File: src/rtl/mem_burst_reader.sv
// mem_burst_reader
//   Reads a burst of consecutive words from a small synchronous-read memory
//   and streams them out over a valid/ready interface. It keeps at most two
//   words outstanding (in flight from memory plus held in a 2-entry skid
//   buffer), so a word returning from memory is never lost while the stream
//   is stalled.
//
// Optional feature (macro MEM_BURST_READER_CSUM_EN):
//   adds output csum, the modulo-2^DAT_W sum of all words transferred in the
//   current burst. It is cleared on an accepted start and on rst, and it is
//   valid while done=1. Without the macro there is no csum port and no
//   checksum logic.
//
// Ports:
//   clk        in   single clock, rising edge
//   rst        in   synchronous active-high reset
//   start      in   one-cycle burst request, honoured only in IDLE
//   base_adr   in   first memory address of the burst
//   len        in   burst length in words, 0..16
//   busy       out  high in READ, DRAIN and FINISH
//   done       out  one-cycle pulse in FINISH
//   adr        out  memory read address
//   dat_r      in   memory read data, valid one cycle after adr
//   out_data   out  stream data
//   out_valid  out  stream data valid
//   out_ready  in   downstream accept
//   csum       out  burst checksum (only with MEM_BURST_READER_CSUM_EN)
//   dbg_state  out  current FSM state, for debug and checkers
//
// Stream handshake: a word transfers in a cycle where out_valid and out_ready
// are both high. Once out_valid is raised, out_valid and out_data stay
// unchanged until that transfer happens. out_ready may change at any time
// and does not depend on out_valid.
module mem_burst_reader #(
  parameter int ADR_W = 4,
  parameter int DAT_W = 8
) (
  input  logic             clk,
  input  logic             rst,
  input  logic             start,
  input  logic [ADR_W-1:0] base_adr,
  input  logic [ADR_W:0]   len,
  output logic             busy,
  output logic             done,
  output logic [ADR_W-1:0] adr,
  input  logic [DAT_W-1:0] dat_r,
  output logic [DAT_W-1:0] out_data,
  output logic             out_valid,
  input  logic             out_ready,
`ifdef MEM_BURST_READER_CSUM_EN
  output logic [DAT_W-1:0] csum,
`endif
  output logic [1:0]       dbg_state
);

  typedef enum logic [1:0] {
    IDLE   = 2'd0,
    READ   = 2'd1,
    DRAIN  = 2'd2,
    FINISH = 2'd3
  } state_t;

  localparam logic [ADR_W-1:0] ADR_ONE = {{(ADR_W-1){1'b0}}, 1'b1};
  localparam logic [ADR_W:0]   LEN_ONE = {{ADR_W{1'b0}}, 1'b1};

  state_t             state_q, state_d;
  logic [ADR_W-1:0]   adr_q;
  logic [ADR_W:0]     len_q;
  logic [ADR_W:0]     issue_cnt_q;
  logic [ADR_W:0]     xfer_cnt_q;
  // High in the cycle where the word addressed in the previous cycle is on dat_r.
  logic               rvalid_q;
  logic [DAT_W-1:0]   buf_q [2];
  logic               rd_ptr_q;
  logic               wr_ptr_q;
  logic [1:0]         cnt_q, cnt_d;

  logic               accept;
  logic               issue;
  logic               xfer;
  logic               push;
  logic               pop;
  logic [1:0]         occupancy;

  assign accept    = (state_q == IDLE) && start;
  assign occupancy = {1'b0, rvalid_q} + cnt_q;

  // Buffered words always go first; a returning word is passed straight
  // through only when the buffer is empty, which keeps address order.
  always_comb begin
    out_valid = 1'b0;
    out_data  = '0;
    if (cnt_q != 2'd0) begin
      out_valid = 1'b1;
      out_data  = buf_q[rd_ptr_q];
    end else if (rvalid_q) begin
      out_valid = 1'b1;
      out_data  = dat_r;
    end
  end

  assign xfer = out_valid && out_ready;
  // A returning word is buffered unless it leaves this same cycle.
  assign push = rvalid_q && !((cnt_q == 2'd0) && out_ready);
  assign pop  = (cnt_q != 2'd0) && out_ready;

  always_comb begin
    cnt_d = cnt_q;
    if (push && !pop) begin
      cnt_d = cnt_q + 2'd1;
    end else if (pop && !push) begin
      cnt_d = cnt_q - 2'd1;
    end
  end

  // Next-state logic. The issue limit of two outstanding words is what
  // makes a 2-entry buffer sufficient.
  always_comb begin
    state_d = state_q;
    issue   = 1'b0;
    unique case (state_q)
      IDLE: begin
        if (start) begin
          state_d = (len == '0) ? FINISH : READ;
        end
      end
      READ: begin
        issue = (occupancy < 2'd2);
        if (issue && (issue_cnt_q == (len_q - LEN_ONE))) begin
          state_d = DRAIN;
        end
      end
      DRAIN: begin
        if (xfer && (xfer_cnt_q == (len_q - LEN_ONE))) begin
          state_d = FINISH;
        end
      end
      FINISH: begin
        state_d = IDLE;
      end
      default: begin
        state_d = IDLE;
      end
    endcase
  end

  always_ff @(posedge clk) begin
    if (rst) begin
      state_q     <= IDLE;
      adr_q       <= '0;
      len_q       <= '0;
      issue_cnt_q <= '0;
      xfer_cnt_q  <= '0;
      rvalid_q    <= 1'b0;
      buf_q[0]    <= '0;
      buf_q[1]    <= '0;
      rd_ptr_q    <= 1'b0;
      wr_ptr_q    <= 1'b0;
      cnt_q       <= 2'd0;
    end else begin
      state_q  <= state_d;
      rvalid_q <= issue;
      if (accept) begin
        adr_q       <= base_adr;
        len_q       <= len;
        issue_cnt_q <= '0;
        xfer_cnt_q  <= '0;
      end else begin
        if (issue) begin
          // Natural wrap of the ADR_W-bit address gives modulo addressing.
          adr_q       <= adr_q + ADR_ONE;
          issue_cnt_q <= issue_cnt_q + LEN_ONE;
        end
        if (xfer) begin
          xfer_cnt_q <= xfer_cnt_q + LEN_ONE;
        end
      end
      if (push) begin
        buf_q[wr_ptr_q] <= dat_r;
        wr_ptr_q        <= ~wr_ptr_q;
      end
      if (pop) begin
        rd_ptr_q <= ~rd_ptr_q;
      end
      cnt_q <= cnt_d;
    end
  end

  assign adr       = adr_q;
  assign busy      = (state_q != IDLE);
  assign done      = (state_q == FINISH);
  assign dbg_state = state_q;

`ifdef MEM_BURST_READER_CSUM_EN
  logic [DAT_W-1:0] csum_q;

  always_ff @(posedge clk) begin
    if (rst) begin
      csum_q <= '0;
    end else if (accept) begin
      csum_q <= '0;
    end else if (xfer) begin
      csum_q <= csum_q + out_data;
    end
  end

  assign csum = csum_q;
`endif

endmodule

File: config.mk
export PLATFORM = asap7
export DESIGN_NAME = mem_burst_reader
export DESIGN_NICKNAME = d
export VERILOG_FILES = /design/src/rtl/mem_burst_reader.sv
export SDC_FILE = /design/constraint.sdc
export NUM_CORES = 1
export LEC_CHECK = 0
export BUFFER_PORTS_ARGS = -buffer_cell BUFx3_ASAP7_75t_R
export CAP_MARGIN = 20
export CELL_PAD_IN_SITES_DETAIL_PLACEMENT = 0
export CELL_PAD_IN_SITES_GLOBAL_PLACEMENT = 1
export CORE_ASPECT_RATIO = 0.75
export CORE_MARGIN = 2.5
export CORE_UTILIZATION = 29
export CORNER = TC
export CTS_BUF_LIST = BUFx2_ASAP7_75t_R BUFx4_ASAP7_75t_R BUFx8_ASAP7_75t_R
export CTS_CLUSTER_DIAMETER = 15
export DETAILED_ROUTE_END_ITERATION = 12
export PLACE_DENSITY = 0.64
export SYNTH_ARGS = -nofsm -noshare
export SYNTH_HDL_FRONTEND = slang
export SYNTH_SLANG_ARGS = --single-unit
File: constraint.sdc
# times in ps, capacitances in fF
create_clock -name clk -period 270 [get_ports clk]
set_input_delay 40.5 -clock clk [delete_from_list [all_inputs] [get_ports clk]]
set_output_delay 40.5 -clock clk [all_outputs]
set_load 1 [all_outputs]
; ---- Word-level counts from Yosys, hierarchy flattened
; Memories as Yosys holds them, arrays and structs flattened. A register that Yosys moved wholly into a read port is not among the register bits.
; Cells that the tools add are included.
[classes]
addsub = 7
magnitude_cmp = 1
n_eq_ne = 8
n_mux = 24
bitwise = 2
reduce_logical = 22
[ops]
columns = cell, n
row1 = $mux 8, 3
row2 = $mux 1, 12
row3 = $mux 2, 6
row4 = $add 5x1->5 const B, 2
row5 = $eq 5x5->1, 2
row6 = $logic_and 1x1->1, 9
row7 = $mux 4, 2
row8 = $pmux 2 s4, 1
row9 = $reduce_bool 2->1, 4
row10 = $reduce_or 8->1, 1
row11 = $ne 2x2->1 const B, 3
row12 = $logic_not 5->1, 1
row13 = $sub 5x1->5 const B, 1
row14 = $add 4x1->4 const B, 1
row15 = $eq 2x2->1 const B, 2
row16 = $logic_not 2->1, 2
row17 = $logic_not 1->1, 3
row18 = $reduce_and 3->1, 1
row19 = $add 1x2->2, 1
row20 = $add 2x1->2 const B, 1
row21 = $eq 2x1->1 const B, 1
row22 = $lt 2x2->1 const B, 1
row23 = $not 1->1, 2
row24 = $reduce_or 2->1, 1
row25 = $sub 2x1->2 const B, 1
[word_totals]
reg_bits = 26
mem_bits_rw = 16
in_bits = 21
output_inout_bits = 17
memories = 1
[mem_list]
columns = memory, words, word_bits, rd, rd_ports_with_merged_regs, write_ports, line_no
row1 = buf_q, 2, 8, 1, 1, 2, 73  ; logic [DAT_W-1:0] buf_q [2];

; ---- Longest topological paths before layout
; Gate-level depths: netlist (run 1).
[depth]
ltp_word = 9
mapped_depth = 8
ltp_nobuf = 6

; ---- Least setup slack after synthesis (run 1)
; Ideal clock, no wire load.
[synth_path]
kind = register to register
from = reg rvalid_q
to = reg issue_cnt_q[4]
setup_time_ps = 14.9
t_arrival_ps = 273.4
path_slack_ps = -18.3
path_stages_with_launch = 8
path_buffers = 1
cell_sequence = DFFHQNx1 BUFx4f OR3x1 AO211x2 OR3x1 OR3x1 XOR2x2 AND2x4
[synth_via]
elab_chain_len = 3
[synth_lines]
columns = item, line_no
row1 = "start, declared", 72  ; logic rvalid_q;
row2 = "start signal, assigned", 162  ; rvalid_q <= issue;
row3 = $add 1x2->2, 86  ; assign occupancy = {1'b0, rvalid_q} + cnt_q;
row4 = $lt 2x2->1, 128  ; issue = (occupancy < 2'd2);
row5 = $mux 1, 121  ; unique case (state_q)
row6 = "end signal, assigned", 172  ; issue_cnt_q <= issue_cnt_q + LEN_ONE;
row7 = "end, declared", 69  ; logic [ADR_W:0] issue_cnt_q;
; No other way between the ends.
; A chain may end at the register's enable or synchronous reset.

; ---- Final worst setup path (run 1)
[layout_path]
from = reg cnt_q[1]
to = out out_data[5]
[layout_via]
elab_chain_len = 2
[layout_lines]
columns = item, line_no
row1 = "start, declared", 76  ; logic [1:0] cnt_q, cnt_d;
row2 = "start signal, assigned", 185  ; cnt_q <= cnt_d;
row3 = $reduce_bool 2->1, 93  ; if (cnt_q != 2'd0) begin
row4 = $mux 8, 93
row5 = "end, declared", 47  ; output logic [DAT_W-1:0] out_data,
; No other way between the ends.

==> results of run 1 <==
[cells in the mapped netlist]
cell type / number / share of area [%]
DFFHQNx1: 43 / 37
AO21x1: 26 / 6.7
INVx1: 24 / 3.1
AND3x1: 23 / 5.9
OAI21x1: 17 / 5.8
XNOR2x2: 14 / 6.6
OA21x2: 13 / 3.9
NOR2x1: 12 / 3.1
AND2x2: 11 / 2.8
BUFx2: 11 / 2.4
OR3x1: 11 / 2.8
NAND2x1: 10 / 2.6
AO22x1: 8 / 3.1
XOR2x2: 8 / 3.8
OA211x2: 6 / 2.1
OR2x2: 6 / 1.5
OR4x1: 3 / 0.90
AND4x1: 2 / 0.60
AOI21x1: 2 / 0.68
BUFx3: 2 / 0.51
BUFx4f: 2 / 0.68
NAND3x1: 2 / 0.94
AND2x4: 1 / 0.43
AO211x2: 1 / 0.68
AOI211x1: 1 / 0.51
INVx2: 1 / 0.17
OA31x2: 1 / 0.64
XNOR2x1: 1 / 0.51
[registers in the layout (all words and copies together), names as in the netlist, named ones only]
name	flops
buf_q	16
cnt_q	2
issue_cnt_q	5
rvalid_q	1
adr	4
xfer_cnt_q	5
wr_ptr_q	1
len_q	5
dbg_state	2
rd_ptr_q	1
[through the flow]
stage,hold WS [ps],TNS [ps]
after floorplan,47.6,-14.4
after CTS,0.900,-103
after global placement,62.5,0
after detailed placement,62.4,-5.54
after global routing,0.118,-193
final,3.00,-84.2
[power groups by stage]
stage                     clock network, µW  logic, µW  registers (µW)
after global placement                    0        140             221
after CTS                               110        144             212
final                                   107        151             213
after floorplan                           0        101             219
after detailed placement                  0        140             221
after global routing                    115        159             213
[final timing paths]
| kind | endpoint | cells past startpoint | slack, ps |
|---|---|---|---|
| max | out_data[5] | 6 | -11 |
| min | buf_q[0][3] | 2 | 3 |
| max reg2reg | issue_cnt_q[4] | 7 | -9 |
| min reg2reg | buf_q[0][5] | 2 | 66 |
[repair_timing]
item                                   in CTS  in global routing
resized for setup                           7                  4
endpoints found under the hold margin       2                  1
setup buffers                               7                  8
hold buffers                                1                  1
setup endpoints to repair                   9                 15
cloned                                      1                  0
pin swaps                                   9                 11
[per-layer routing]
| metal | track usage [%] | wire length [µm] |
|---|---|---|
| M4 | 1.34 | 43 |
| M5 | 1.56 | 38 |
| M6 | 0 | 0 |
| M2 | 7.89 | 320 |
| M7 | 0 | 0 |
| M3 | 6.12 | 324 |
[cells by family (layout without fill, tap and decap cells)]
logic type / count (synthesis) / after routing / share of synthesized area, %
AND/OR/NAND/NOR: 81 / 81 / 21.6
AO/OA/AOI/OAI: 75 / 75 / 24.0
XOR/XNOR: 23 / 23 / 10.9
flip-flops: 43 / 43 / 36.8
buffers and inverters: 40 / 110 / 6.79
[layout make-up]
class | count | area (µm²) | area share (%)
flip-flops and latches | 43 | 12.6 | 29.2
clock inverters | 1 | 0.0583 | 0.135
inverters | 25 | 1.12 | 2.61
well taps | 68 | 1.98 | 4.61
multi-input cells | 179 | 19.5 | 45.3
repair buffers | 78 | 7.14 | 16.6
clock buffers | 6 | 0.685 | 1.59
[worst max-delay path, stage by stage, from the launching register on]
cell	delay (ps)
DFFHQNx1	58
BUFx3	26
AND2x4	22
BUFx6f	19
AND3x1	17
AO21x1	22
BUFx3	19
==> results.sh, run 1 <==
export IMPL_critPathRequiredTime_ps=230
export IMPL_combPwrFrac_pct=32.2
export IMPL_dieHeight_um=14.4
export IMPL_numCtsBuffers=5
export IMPL_r2r_start="cnt_q[1]"
export IMPL_ir_worst_vdd_mv=2.27
export IMPL_grt_max_degree=17
export IMPL_postLayoutCoreUtil_pct=37.6
export IMPL_ys_types=28
export IMPL_netlist_area_um2=34.1
export IMPL_placed_area_um2=40.5
export IMPL_dp_slack_ps=-5.54
export IMPL_min_delay_start="dat_r[3]"
export IMPL_core_um2=115
export IMPL_layout_cells_non_filler=400
export IMPL_power_switching_uw=131
export IMPL_die_w_um=17.5
export IMPL_dpl_hpwl_um=553
export IMPL_wl_um=726
export IMPL_cp_arrival_ps=240
export IMPL_slew_headroom_pct=72.5
export IMPL_netlist_instances=262
export IMPL_setup_violations_final=11
export IMPL_dp_cells=376
export IMPL_setup_ws_ps=-10.6
export IMPL_syn_nets=283
export IMPL_hold_viol_final=0
export IMPL_fill_cells=563
export IMPL_clkSlewWorstSetupHoldPaths_ps=23
export IMPL_cap_violations=0
export IMPL_seqPwrFrac_pct=45.2
export IMPL_post_route_min_period_ps=281
export IMPL_drtIter0Drc=80
export IMPL_stdcell_area_um2=43.1
export IMPL_final_cell_mix="BUFx3, DFFHQNx1, AO21x1, INVx1, AND3x1"
export IMPL_outcome="finished with violations"
export IMPL_power_internal_uw=340
export IMPL_grt_first_pass_wirelength_um=1130
export IMPL_grt_pass1_vias=2250
export IMPL_clock_sinks=43
export IMPL_maxSlewViolCount=0
export IMPL_wire_per_inst_um=1.82
export IMPL_worstMarginPinSlew_ps=88.0
export IMPL_ant_nets=0
export IMPL_clock_power_share_pct=22.6
export IMPL_layout_nets=353
export IMPL_htree_levels=2
export IMPL_swShare_pct=27.8
export IMPL_fmax_mhz=3560
export IMPL_synth_warning_count=1
export IMPL_layout_commonest_cell="BUFx3"
export IMPL_ys_seq_area_share_pct=36.8
export IMPL_cp_start_kind="register"
export IMPL_worst_hold_path_type="input pin to register"
export IMPL_ys_ff_latch=43
export IMPL_crit_type="register to output pin"
export IMPL_die_area_um2=252
export IMPL_critPathLaunch="cnt_q[1]"
export IMPL_failed_checks="negative setup slack"
export IMPL_cts_root_buffer="BUFx4"
export IMPL_skew_ps=3.54
export IMPL_crit_fanout=5
export IMPL_rsz0062_at_grt="true"
export IMPL_drive_above_1_share_pct=45.5
export IMPL_end_kind="output pin"
export IMPL_grt_use_total_pct=3.45
export IMPL_first_pass_iters=4
export IMPL_port_buffers=37
export IMPL_max_clock_path_buffers=2
export IMPL_syn2layout_area_growth_pct=26.2
export IMPL_clkLatencyLatePin_ps=57
export IMPL_total_power_uw=471
export IMPL_power_density_nw_per_um2=10900
export IMPL_io_pins=38
export IMPL_finalCritPeriodShare_pct=104
export IMPL_via_per_inst=6.14
export IMPL_start_util_pct=29.8
export IMPL_via_count=2456
export IMPL_grt_overflow_total=0
export IMPL_rows=34
export IMPL_gp_congestion=0.523
export IMPL_diodes=0
export IMPL_p_leak_uw=0.0440
export IMPL_remaining_drc_errors=0
export IMPL_cts_tree="done"
export IMPL_synth_area_per_cell_um2=0.130
Power figures use the tool's default switching activity.
==> inputs of run 2 (changes only) <==
- CORE_ASPECT_RATIO: 0.75 -> unset
- CORE_UTILIZATION: 29 -> 42
- PLACE_DENSITY: 0.64 -> 0.84
==> run 2 against run 1 <==
Against the previous run: the run still ends with negative setup slack unresolved; wire length shrank 3.6%; sequential share of layout area grew 0.31 points; clock skew grew 2.9 ps; non-clock buffer count shrank 1; sequential power is essentially flat; first-iteration DRC count grew 18%; register-to-register slack is essentially flat; sequential cell count is the same.
==> results.sh, run 2 (synthesis results as in run 1) <==
export IMPL_outcome="finished with violations"
export IMPL_failed_checks="negative setup slack"
export IMPL_port_buffers=37
export IMPL_slew_headroom_pct=73.9
export IMPL_wl_m4_um=73
export IMPL_wire_per_inst_um=1.76
export IMPL_cts_root_buffer="BUFx2"
export IMPL_syn2layout_area_growth_pct=24.9
export IMPL_end_kind="register"
export IMPL_ir_worst_vdd_mv=2.57
export IMPL_dieHeight_um=14.0
export IMPL_wl_um=700
export IMPL_rsz0062_at_grt="true"
export IMPL_diodes=0
export IMPL_postLayoutCoreUtil_pct=55.0
export IMPL_first_pass_iters=3
export IMPL_die_w_um=14.0
export IMPL_crit_type="register to register"
export IMPL_setup_violations_final=6
export IMPL_crit_buf_inv=1
export IMPL_grt_max_degree=17
export IMPL_drive_above_1_share_pct=46.1
export IMPL_io_pins=38
export IMPL_ant_nets=0
export IMPL_wl_m3_um=336
export IMPL_grt_pass1_vias=2288
export IMPL_fmax_mhz=3590
export IMPL_m2_length_um=267
export IMPL_cp_arrival_ps=325
export IMPL_cpPeakStageDelay_ps=60
export IMPL_cap_violations=0
export IMPL_remaining_drc_errors=0
export IMPL_fill_cells=419
export IMPL_regMostFlops="buf_q"
export IMPL_drtIter0Drc=94
export IMPL_die_area_um2=196
export IMPL_worstMarginPinSlew_ps=83.6
export IMPL_worst_hold_path_type="input pin to register"
export IMPL_stdcell_area_um2=42.6
export IMPL_final_cell_mix="BUFx3, DFFHQNx1, AO21x1, INVx1, AND3x1"
export IMPL_placed_area_um2=39.7
export IMPL_path_delay_family="simple AND/OR/NAND/NOR gates"
export IMPL_hold_viol_final=0
export IMPL_critPathRequiredTime_ps=317
export IMPL_cts_tree="done"
export IMPL_via_per_inst=6.11
export IMPL_dpl_hpwl_um=512
export IMPL_crit_fanout=4
export IMPL_layout_nets=354
export IMPL_rows=32
export IMPL_dp_cells=366
export IMPL_crit_chain="BUFx3 > OR3x1 > AO211x2 > OR3x1 > OR3x1 > XOR2x2 > AND2x4"
export IMPL_start_util_pct=44.1
export IMPL_grt_use_total_pct=4.27
export IMPL_grt_first_pass_wirelength_um=1090
export IMPL_numCtsBuffers=5
export IMPL_setup_ws_ps=-8.19
export IMPL_p_leak_uw=0.0431
export IMPL_power_density_nw_per_um2=10500
export IMPL_skew_ps=6.46
export IMPL_gp_congestion=0.538
export IMPL_clkLatencyLatePin_ps=57
export IMPL_layout_commonest_cell="BUFx3"
export IMPL_cp_start_kind="register"
export IMPL_max_clock_path_buffers=2
export IMPL_cp_slowest_cell="DFFHQNx1"
export IMPL_finalCritPeriodShare_pct=103
export IMPL_maxSlewViolCount=0
export IMPL_via_count=2431
export IMPL_crit_top_cell="OR3x1"
export IMPL_clock_sinks=43
export IMPL_largest_reg_flops=16
export IMPL_core_um2=77.4
export IMPL_clkSlewWorstSetupHoldPaths_ps=42
export IMPL_htree_levels=2
export IMPL_grt_overflow_total=0
export IMPL_layout_cells_non_filler=398
export IMPL_post_route_min_period_ps=278
run 2: cell types whose count changed in the layout (fill, tap and decap cells not counted), sizes merged:
cell,change
INV,+2
BUF,-1
AND2,+1
run 2: path summary, 6_finish.rpt:
kind | slack (ps) | from | cells after the start | to
worst min register to register | 64 | buf_q[0][6] | 2 | buf_q[0][6]
worst max register to register | -8 | cnt_q[0] | 7 | issue_cnt_q[4]
worst min-delay path | 9 | base_adr[3] | 3 | adr[3]
worst max-delay path | -8 | cnt_q[0] | 7 | issue_cnt_q[4]
run 2: layout make-up:
class                           instances  area [µm²]  share of cell area [%]
Tap cell                               64        1.87                    4.38
Inverter                               25        1.15                    2.70
Timing Repair Buffer                   77        6.81                    16.0
Multi-Input combinational cell        180        19.6                    45.9
Sequential cell                        43        12.6                    29.5
Clock buffer                            6       0.437                    1.03
Timing Repair inverter                  1      0.0729                   0.171
Clock inverter                          2       0.146                   0.342
run 2: stage by stage:
stage / total power (µW) / setup TNS [ps] / worst slack, ps / hold WS, ps
detailed placement: 355 / -5.09 / -2.64 / 65.3
floorplan: 320 / -14.4 / -14.4 / 47.6
finish: 446 / -22.3 / -8.19 / 8.92
CTS: 445 / -28.1 / -8.50 / 8.37
global route: 461 / -220 / -17.1 / 4.47
global placement: 355 / 0 / 0.575 / 65.0
run 2: worst reg2reg max path, stage by stage, from the launching register on:
cell,delay [ps]
DFFHQNx1,60
BUFx3,25
OR3x1,31
AO211x2,32
OR3x1,34
OR3x1,34
XOR2x2,36
AND2x4,18
run 2: metal layers:
| metal | GRT usage, % | up-vias | part of all wire (%) |
|---|---|---|---|
| M3 | 8.27 | 92 | 48 |
| M7 | 0 | - | 0 |
| M2 | 8.81 | 1294 | 38 |
| M5 | 1.27 | 0 | 3.3 |
| M6 | 0 | 0 | 0 |
| M4 | 2.48 | 21 | 10 |
| M1 | - | 1024 | - |
run 2: repair_timing:
| item | 4_1_cts | 5_1_grt |
|---|---|---|
| pin swaps | 13 | 10 |
| gates resized for setup | 9 | 3 |
| hold buffers | 8 | 0 |
| setup buffers | 9 | 5 |
| hold endpoints to repair | 15 | 0 |
| cloned | 1 | 2 |
| endpoints found under the setup margin | 11 | 29 |
run 2: power breakdown:
| part | leakage, µW | internal [µW] | switching [µW] | total [µW] |
|---|---|---|---|---|
| Sequential | 0.00955 | 202 | 9.03 | 211 |
| Clock | 0.000563 | 25.3 | 62.6 | 87.9 |
| Combinational | 0.0330 | 85.4 | 61.3 | 147 |
| Total | 0.0431 | 313 | 133 | 446 |
==> inputs of run 3 (changes only) <==
- CELL_PAD_IN_SITES_DETAIL_PLACEMENT: 0 -> 1
- CELL_PAD_IN_SITES_GLOBAL_PLACEMENT: 1 -> 2
- CORE_UTILIZATION: 42 -> 35
- PLACE_DENSITY: 0.84 -> 0.85
==> run 3 against run 2 <==
Against the previous run: the flow still finishes with violations (negative setup slack); critical endpoint is now adr[2]; clock skew shrank 0.21 ps; sequential cell count is the same; utilization shrank 8.2 points; sequential share of layout area shrank 0.58 points; final cell count grew 2.5%; count of clock-buffer cells in the layout shrank 1; design area grew 2.0%; combinational power grew 4%; critical path type unchanged; first-iteration DRC count shrank 66%; non-clock buffer count grew 5.
==> results.sh, run 3 (synthesis results as in run 1) <==
export IMPL_outcome="finished with violations"
export IMPL_failed_checks="negative setup slack"
export IMPL_numCtsBuffers=5
export IMPL_skew_ps=6.24
export IMPL_wire_per_inst_um=1.83
export IMPL_fmax_mhz=3530
export IMPL_p_leak_uw=0.0445
export IMPL_whs_ps=6.44
export IMPL_regToRegSetupSlack_ps=-13
export IMPL_crit_type="register to register"
export IMPL_combPwrFrac_pct=33.6
export IMPL_worst_hold_path_type="input pin to register"
export IMPL_crit_buf_inv=2
export IMPL_grt_first_pass_wirelength_um=1220
export IMPL_cp_start_kind="register"
export IMPL_critPathLaunch="cnt_q[1]"
export IMPL_grt_pass1_vias=2475
export IMPL_grt_max_degree=16
export IMPL_layout_commonest_cell="BUFx3"
export IMPL_dieHeight_um=14.9
export IMPL_via_per_inst=6.03
export IMPL_hold_viol_final=0
export IMPL_layout_nets=358
export IMPL_maxSlewViolCount=0
export IMPL_worstMarginPinSlew_ps=87.4
export IMPL_syn2layout_area_growth_pct=27.4
export IMPL_ant_nets=0
export IMPL_max_clock_path_buffers=2
export IMPL_layout_cells_non_filler=408
export IMPL_cp_slowest_cell="DFFHQNx1"
export IMPL_drtIter0Drc=32
export IMPL_cts_root_buffer="BUFx2"
export IMPL_post_route_min_period_ps=283
export IMPL_end_kind="register"
export IMPL_crit_chain="BUFx3 > OR3x1 > AO211x2 > BUFx6f > OR3x1 > XNOR2x2 > AO21x1 > AND2x2"
export IMPL_cp_endpoint="adr[2]"
export IMPL_wl_um=747
export IMPL_path_delay_family="simple AND/OR/NAND/NOR gates"
export IMPL_io_pins=38
export IMPL_drive_above_1_share_pct=46.7
export IMPL_die_w_um=14.9
export IMPL_rsz0062_at_grt="true"
export IMPL_first_pass_iters=3
export IMPL_core_um2=92.9
export IMPL_critPathRequiredTime_ps=318
export IMPL_clock_power_share_pct=20.2
export IMPL_cp_arrival_ps=331
export IMPL_via_count=2462
export IMPL_reg2reg_depth=8
export IMPL_total_power_uw=457
export IMPL_rows=35
export IMPL_die_area_um2=221
export IMPL_diodes=0
export IMPL_power_switching_uw=140
export IMPL_r2r_start="cnt_q[1]"
export IMPL_clkSlewWorstSetupHoldPaths_ps=43
export IMPL_regMostFlops="buf_q"
export IMPL_clock_sinks=43
export IMPL_setup_ws_ps=-13.2
export IMPL_finalCritPeriodShare_pct=105
export IMPL_htree_levels=2
export IMPL_setup_violations_final=14
export IMPL_grt_use_total_pct=4.17
export IMPL_start_util_pct=36.7
export IMPL_clkLatencyLatePin_ps=58
export IMPL_power_internal_uw=317
export IMPL_slew_headroom_pct=72.7
export IMPL_cts_tree="done"
export IMPL_port_buffers=37
export IMPL_cap_violations=0
export IMPL_crit_top_cell="OR3x1"
export IMPL_largest_reg_flops=16
export IMPL_r2r_end="adr[2]"
export IMPL_power_density_nw_per_um2=10500
export IMPL_cp_depth=8
export IMPL_dpl_hpwl_um=563
export IMPL_final_cell_mix="BUFx3, DFFHQNx1, AO21x1, INVx1, AND3x1"
export IMPL_seqPwrFrac_pct=46.2
export IMPL_grt_overflow_total=0
export IMPL_cpPeakStageDelay_ps=61
export IMPL_ir_worst_vdd_mv=2.47
export IMPL_fill_cells=636
export IMPL_remaining_drc_errors=0
export IMPL_dp_cells=377
export IMPL_gp_congestion=0.518
export IMPL_swShare_pct=30.7
export IMPL_postLayoutCoreUtil_pct=46.8
export IMPL_crit_fanout=4
export IMPL_dp_slack_ps=-4.54
[run 3: worst min path at each step]
stage | from | end | slack, ps | cells after the start
6_report | base_adr[3] | adr[3] | 6 | 3
3_5_place_dp | dat_r[2] | buf_q[0][2] | 65 | 2
4_1_cts | len[1] | len_q[1] | 5 | 2
5_1_grt | base_adr[3] | adr[3] | 2 | 3
3_3_place_gp | dat_r[4] | buf_q[0][4] | 65 | 2
2_1_floorplan | dat_r[0] | buf_q[0][0] | 48 | 1
[run 3: cell type report]
class	count	area [µm²]	share of cell area [%]
well taps	70	2.04	4.70
flip-flops and latches	43	12.6	28.9
repair inverters	1	0.0729	0.168
repair buffers	82	7.46	17.2
clock buffers	5	0.365	0.839
multi-input cells	179	19.6	45.0
clock inverters	3	0.233	0.537
inverters	25	1.17	2.68
[run 3: through the flow]
step	instance area, µm²	TNS [ps]
floorplan	34.2	-14.4
global placement	40.3	-0.853
detailed placement	40.3	-5.55
CTS	43.1	-132
global route	43.5	-258
finish	43.5	-114
[run 3: timing repair]
item | 4_1_cts | 5_1_grt
cloned | 2 | 0
hold buffers | 8 | 0
hold endpoints to repair | 16 | 0
endpoints found under the setup margin | 12 | 17
pin swaps | 12 | 4
setup buffers | 12 | 1
gates resized for setup | 13 | 6
[run 3: tightest hold or removal path, delay by kind of cell]
kind | cells | cell delay, ps
buffers and inverters | 1 | 14
AND/OR/NAND/NOR | 1 | 14
AO/OA/AOI/OAI | 1 | 17
[run 3: power by group through the flow]
stage | registers [µW] | clock network, µW | logic, µW
finish | 211 | 92.5 | 153
global route | 212 | 101 | 162
CTS | 211 | 94.9 | 153
detailed placement | 220 | 0 | 141
global placement | 220 | 0 | 139
floorplan | 219 | 0 | 101
[run 3: layer usage]
metal  wire length [µm]  GRT usage, %  vias to the layer above
M1                    -             -                     1031
M5                   22          1.21                        0
M7                    0             0                        -
M3                  368          8.43                       76
M4                   69          2.20                       20
M6                    0             0                        0
M2                  287          8.38                     1335
